$ cat src/rtl/keypad_scanner.sv
`default_nettype none
// ============================================================================
// keypad_scanner : ROWS x COLS matrix keypad scanner with per-key debounce
//                  and a press/release event FIFO (valid/ready).
// Revision       : 1.0
// ============================================================================
module keypad_scanner #(
  parameter int ROWS      = 4,
  parameter int COLS      = 4,
  parameter int SCAN_DIV  = 1000,
  parameter int DEBOUNCE  = 3,
  parameter int EVT_DEPTH = 4
) (
  input  logic                          clk,
  input  logic                          rst,
  output logic [ROWS-1:0]               row_out,
  input  logic [COLS-1:0]               col_in,
  output logic                          key_valid,
  input  logic                          key_ready,
  output logic [$clog2(ROWS*COLS)-1:0]  key_code,
  output logic                          key_release,
  output logic [ROWS*COLS-1:0]          pressed,
  output logic                          overflow
);
  localparam int c_keys = ROWS * COLS;
  localparam int c_kw   = $clog2(c_keys);
  localparam int c_rw   = $clog2(ROWS);
  localparam int c_cw   = $clog2(COLS);
  localparam int c_dw   = $clog2(SCAN_DIV);
  localparam int c_bw   = $clog2(DEBOUNCE + 1);
  localparam int c_aw   = $clog2(EVT_DEPTH);
  localparam int c_nw   = $clog2(EVT_DEPTH + 1);
  localparam int c_ew   = c_kw + 1;

  localparam logic [c_dw-1:0] c_dwell_last = c_dw'(SCAN_DIV - 1);
  localparam logic [c_dw-1:0] c_cols       = c_dw'(COLS);
  localparam logic [c_rw-1:0] c_row_last   = c_rw'(ROWS - 1);
  localparam logic [c_bw-1:0] c_deb_last   = c_bw'(DEBOUNCE - 1);
  localparam logic [c_nw-1:0] c_depth      = c_nw'(EVT_DEPTH);

  logic [c_dw-1:0]   dwell_q, dwell_d;
  logic [c_rw-1:0]   row_q, row_d;
  logic [ROWS-1:0]   row_oh_q, row_oh_d;
  logic [COLS-1:0]   sync1_q, sync1_d, sync2_q, sync2_d;
  logic [COLS-1:0]   cap_cols_q, cap_cols_d;
  logic [c_rw-1:0]   cap_row_q, cap_row_d;
  logic [c_bw-1:0]   cnt_q [c_keys];
  logic [c_bw-1:0]   cnt_d [c_keys];
  logic [c_keys-1:0] pressed_q, pressed_d;
  logic [c_ew-1:0]   mem_q [EVT_DEPTH];
  logic [c_ew-1:0]   mem_d [EVT_DEPTH];
  logic [c_aw-1:0]   wr_q, wr_d, rd_q, rd_d;
  logic [c_nw-1:0]   count_q, count_d;
  logic              valid_q, valid_d;
  logic              overflow_q, overflow_d;

  logic              w_wrap, w_eval, w_raw, w_push, w_pop, w_full, w_wr;
  logic [c_cw-1:0]   w_col;
  logic [c_kw-1:0]   w_key;
  logic [c_ew-1:0]   w_evt, w_head;

  // Row strobe, dwell timing, column synchroniser and end-of-dwell capture
  always_comb begin
    w_wrap     = (dwell_q == c_dwell_last);
    dwell_d    = w_wrap ? '0 : dwell_q + c_dw'(1);
    row_d      = row_q;
    row_oh_d   = row_oh_q;
    cap_cols_d = cap_cols_q;
    cap_row_d  = cap_row_q;
    sync1_d    = col_in;
    sync2_d    = sync1_q;
    if (w_wrap) begin
      row_d      = (row_q == c_row_last) ? '0 : row_q + c_rw'(1);
      row_oh_d   = {row_oh_q[ROWS-2:0], row_oh_q[ROWS-1]};
      cap_cols_d = sync2_q;
      cap_row_d  = row_q;
    end
  end

  // One captured key evaluated per cycle in the first COLS cycles of a dwell
  always_comb begin
    w_eval    = (dwell_q < c_cols);
    w_col     = dwell_q[c_cw-1:0];
    w_key     = c_kw'(int'(cap_row_q) * COLS + int'(w_col));
    w_raw     = cap_cols_q[w_col];
    cnt_d     = cnt_q;
    pressed_d = pressed_q;
    w_push    = 1'b0;
    w_evt     = '0;
    if (w_eval) begin
      if (w_raw == pressed_q[w_key]) begin
        cnt_d[w_key] = '0;
      end else if (cnt_q[w_key] == c_deb_last) begin
        pressed_d[w_key] = w_raw;
        cnt_d[w_key]     = '0;
        w_push           = 1'b1;
        w_evt            = {w_key, ~w_raw};
      end else begin
        cnt_d[w_key] = cnt_q[w_key] + c_bw'(1);
      end
    end
  end

  // Event FIFO: a push on a full FIFO is accepted only if a pop frees a slot
  always_comb begin
    w_pop      = valid_q && key_ready;
    w_full     = (count_q == c_depth);
    w_wr       = w_push && (!w_full || w_pop);
    mem_d      = mem_q;
    wr_d       = wr_q;
    rd_d       = rd_q;
    count_d    = count_q;
    overflow_d = overflow_q | (w_push && w_full && !w_pop);
    if (w_wr) begin
      mem_d[wr_q] = w_evt;
      wr_d        = wr_q + c_aw'(1);
    end
    if (w_pop) begin
      rd_d = rd_q + c_aw'(1);
    end
    if (w_wr && !w_pop) begin
      count_d = count_q + c_nw'(1);
    end else if (!w_wr && w_pop) begin
      count_d = count_q - c_nw'(1);
    end
    valid_d = (count_d != '0);
  end

  always_ff @(posedge clk or posedge rst) begin
    if (rst) begin
      dwell_q    <= '0;
      row_q      <= '0;
      row_oh_q   <= {{(ROWS-1){1'b0}}, 1'b1};
      sync1_q    <= '0;
      sync2_q    <= '0;
      cap_cols_q <= '0;
      cap_row_q  <= '0;
      pressed_q  <= '0;
      wr_q       <= '0;
      rd_q       <= '0;
      count_q    <= '0;
      valid_q    <= 1'b0;
      overflow_q <= 1'b0;
      for (int i = 0; i < c_keys; i++) cnt_q[i] <= '0;
      for (int i = 0; i < EVT_DEPTH; i++) mem_q[i] <= '0;
    end else begin
      dwell_q    <= dwell_d;
      row_q      <= row_d;
      row_oh_q   <= row_oh_d;
      sync1_q    <= sync1_d;
      sync2_q    <= sync2_d;
      cap_cols_q <= cap_cols_d;
      cap_row_q  <= cap_row_d;
      pressed_q  <= pressed_d;
      wr_q       <= wr_d;
      rd_q       <= rd_d;
      count_q    <= count_d;
      valid_q    <= valid_d;
      overflow_q <= overflow_d;
      for (int i = 0; i < c_keys; i++) cnt_q[i] <= cnt_d[i];
      for (int i = 0; i < EVT_DEPTH; i++) mem_q[i] <= mem_d[i];
    end
  end

  assign w_head      = mem_q[rd_q];
  assign row_out     = row_oh_q;
  assign key_valid   = valid_q;
  assign key_code    = w_head[c_ew-1:1];
  assign key_release = w_head[0];
  assign pressed     = pressed_q;
  assign overflow    = overflow_q;

endmodule
`default_nettype wire

$ cat config.mk
export PLATFORM = ihp-sg13g2
export DESIGN_NAME = keypad_scanner
export DESIGN_NICKNAME = d
export VERILOG_FILES = /design/src/rtl/keypad_scanner.sv
export SDC_FILE = /design/constraint.sdc
export NUM_CORES = 1
export LEC_CHECK = 0
export ABC_CLOCK_PERIOD_IN_PS = 4100
export BUFFER_PORTS_ARGS = -buffer_cell sg13g2_buf_2
export CORE_MARGIN = 20
export CORE_UTILIZATION = 35
export DETAILED_ROUTE_END_ITERATION = 12
export GPL_ROUTABILITY_DRIVEN = 1
export HOLD_SLACK_MARGIN = 0.08
export MAX_ROUTING_LAYER = Metal4
export PLACE_DENSITY_LB_ADDON = 0.12
export SETUP_SLACK_MARGIN = 0.02
export SLEW_MARGIN = 15
export SYNTH_ARGS = -nofsm -noshare
export SYNTH_HDL_FRONTEND = slang
export SYNTH_SLANG_ARGS = --single-unit
$ cat constraint.sdc
create_clock -name clk -period 4.1 [get_ports clk]
set_input_delay 1.23 -clock clk [delete_from_list [all_inputs] [get_ports clk]]
set_output_delay 1.23 -clock clk [all_outputs]
set_load 0.01 [all_outputs]
==> impl_metrics.env <==
export IMPL_ys_flop_type="dfrbpq_1"
export IMPL_r2r_end="mem_q[2]"
export IMPL_drive_gt1_share_pct=11.1
export IMPL_cp_required_ns=4.28
export IMPL_maxCapViolCount=0
export IMPL_place_area_um2=9560
export IMPL_arrival_ns=2.71
export IMPL_top_layer="Metal4"
export IMPL_hp_start="sync1_q[2]"
export IMPL_fill_cells=1551
export IMPL_hold_class="flop to flop"
export IMPL_wl_metal4_um=81
export IMPL_finClkSkew_ns=0.00725
export IMPL_startpoint="dwell_q[1]"
export IMPL_dr_wl_metal3_mm=7.31
export IMPL_synth_top_area_share_pct=55.8
export IMPL_grt_remaining_overflow=0
export IMPL_synth_commonest_cells="107 x dfrbpq_1, 94 x mux2_1, 34 x nand2_1"
export IMPL_hold_violations=0
export IMPL_min_to="sync2_q[2]"
export IMPL_ioPinCount=34
export IMPL_cp_end_kind="flop"
export IMPL_die_y_um=204
export IMPL_tightestPinTransition_ns=0.702
export IMPL_dieArea_um2=41600
export IMPL_outcome="complete, but fails checks"
export IMPL_r2r_setup_slack_ns=1.57
export IMPL_clockRootBuffer="buf_8"
export IMPL_drt_iter0_markers=141
export IMPL_initial_utilization_pct=36.2
export IMPL_drc=0
export IMPL_power_total_mw=2.49
export IMPL_drv_fanout=1
export IMPL_fin_crit_sh_pct=61.7
export IMPL_ys_seq_area_share_pct=55.8
export IMPL_clock_sinks=107
export IMPL_diodes=0
export IMPL_htreeDepth=4
export IMPL_dp_hpwl_mm=11.5
export IMPL_cts_hold_buf=0
export IMPL_vias=3115
export IMPL_stdcell_area_um2=10300
export IMPL_routed_wl_mm=15.1
export IMPL_dp_slack_ns=1.54
export IMPL_cp_max_fo=8
export IMPL_gp_congestion=0.638
export IMPL_slew_headroom_pct=72.0
export IMPL_fin_crit_ns=2.53
export IMPL_rsz0062_at_grt="no"
export IMPL_row_count=42
export IMPL_wl_metal2_mm=7.70
export IMPL_clock_latency_ns=0.30
export IMPL_violations="fanout limit"
export IMPL_clock_path_buffers=2
export IMPL_fmax_mhz=395
export IMPL_grt_first_pass_wirelength_mm=24.3
export IMPL_synthTopCellsByArea="dfrbpq_1 56%, mux2_1 18%, mux4_1 4.9%"
export IMPL_critical_path_class="flop to flop"
export IMPL_globalRouteTotalUtil_pct=7.09
export IMPL_cts_tree="built"
export IMPL_die_w_um=204
export IMPL_clk_pin_slew_ns=0.03
export IMPL_final_setup_worst_slack_ns=1.57
export IMPL_synth_seq_cells=107
export IMPL_hold_depth=0
export IMPL_worst_setup_path_start_kind="flop"
export IMPL_drtPass1Iterations=4
export IMPL_port_buffers=33
export IMPL_yosys_cell_count_top_type="dfrbpq_1"
export IMPL_wire_per_inst_um=31.6
export IMPL_fin_tns_setup_ns=0
export IMPL_cts_buffers=17
export IMPL_finalSetupViolations=0
export IMPL_syn2layout_area_growth_pct=10.0
export IMPL_nNetsFinal=481
export IMPL_rr_startpoint="dwell_q[1]"
export IMPL_yosys_cell_types_count=29
export IMPL_ir_drop_uv=2290
export IMPL_vias_per_cell=6.53
export IMPL_post_cts_resized=0
export IMPL_report_final_slew_viol_count=0
export IMPL_reg2reg_depth=9
export IMPL_antenna_found_initial=0
export IMPL_core_area_um2=26000
export IMPL_yosys_warnings=1
export IMPL_ant_nets=0
export IMPL_tap_cells=0
export IMPL_power_density_nw_per_um2=241
export IMPL_avgSynthCellArea_um2=22.7
export IMPL_cts_setup_buffers=0
export IMPL_p_leak_nw=1040
export IMPL_synthCells=414
export IMPL_grt_pass1_vias=3536
export IMPL_netlist_area_um2=9400
export IMPL_yosysTopAreaCell="dfrbpq_1"
export IMPL_synthesis_nets=421
export IMPL_grt_max_degree=17
-- sequential cells by signal, indices dropped and copies added, names as in the netlist, 3 cells and up --
name,count
cnt_q,32
cap_cols_q,4
pressed,16
sync1_q,4
dwell_q,10
sync2_q,4
count_q,3
row_out,4
mem_q,20
-- kinds of logic after synthesis --
family	after synthesis	synth area share [%]
xor+xnor	19	2.93
flops	107	55.8
simple gates	100	9.23
buf+inv	44	5.27
mux	106	23.0
compound gates	38	3.76
-- per-layer routing --
| layer | global-route usage, % | vias to the layer above |
|---|---|---|
| Metal3 | 8.90 | 17 |
| Metal5 | - | - |
| Metal1 | - | 1669 |
| Metal2 | 11.9 | 1429 |
| Metal4 | 0 | 0 |
-- layout by cell type, fill, tap and decap left out, types with 5 or more instances in the layout --
master    instances
nand4_1           6
inv_1            14
buf_16           16
xor2_1            7
nand3_1           5
buf_2            33
nor3_1           10
dfrbpq_1        107
nand2b_1          7
buf_1            43
mux2_1           94
xnor2_1          12
mux4_1           12
nand2_1          34
nor2_1           24
a21oi_1          32
-- power by group --
group	total (mW)	switching, mW	internal [mW]
combinational	0.118	0.0354	0.0823
sequential	1.49	0.0387	1.45
clock	0.887	0.298	0.587
total	2.49	0.372	2.12
-- through the flow --
stage / utilization (%) / hold slack, ns / std cells
after floorplan: - / 0.184 / 414
after global placement: 36.8 / 0.185 / 455
after detailed placement: 36.8 / 0.184 / 455
after CTS: 39.8 / 0.192 / 477
after global routing: 39.8 / 0.194 / 477
final: 39.8 / 0.192 / 477
-- area by class of cell --
cell class | instances | area [um^2] | share of cell area (%)
Clock buffer | 17 | 749 | 7.25
Clock inverter | 5 | 27.2 | 0.263
Inverter | 9 | 49.0 | 0.474
Multi-Input combinational cell | 263 | 3660 | 35.4
Sequential cell | 107 | 5240 | 50.7
Timing Repair Buffer | 76 | 611 | 5.91
-- worst max-delay path, stage by stage, from the launching register on --
cell and delay, ns:
dfrbpq_1 0.23, buf_1 0.20, buf_1 0.23, buf_1 0.24, mux2_1 0.21, mux4_1 0.20
nand3b_1 0.14, a22oi_1 0.25, nand4_1 0.49, mux2_1 0.22
-- how the worst max path moves through the flow --
stage | cells past startpoint | endpoint | slack (ns)
after floorplan | 1 | cap_cols_q[0] | 0.82
after global placement | 9 | mem_q[8] | 1.64
after detailed placement | 9 | mem_q[8] | 1.54
after CTS | 9 | mem_q[2] | 1.54
after global routing | 9 | mem_q[1] | 1.28
final | 9 | mem_q[2] | 1.57
No activity file was read; power rests on OpenSTA's default activity.
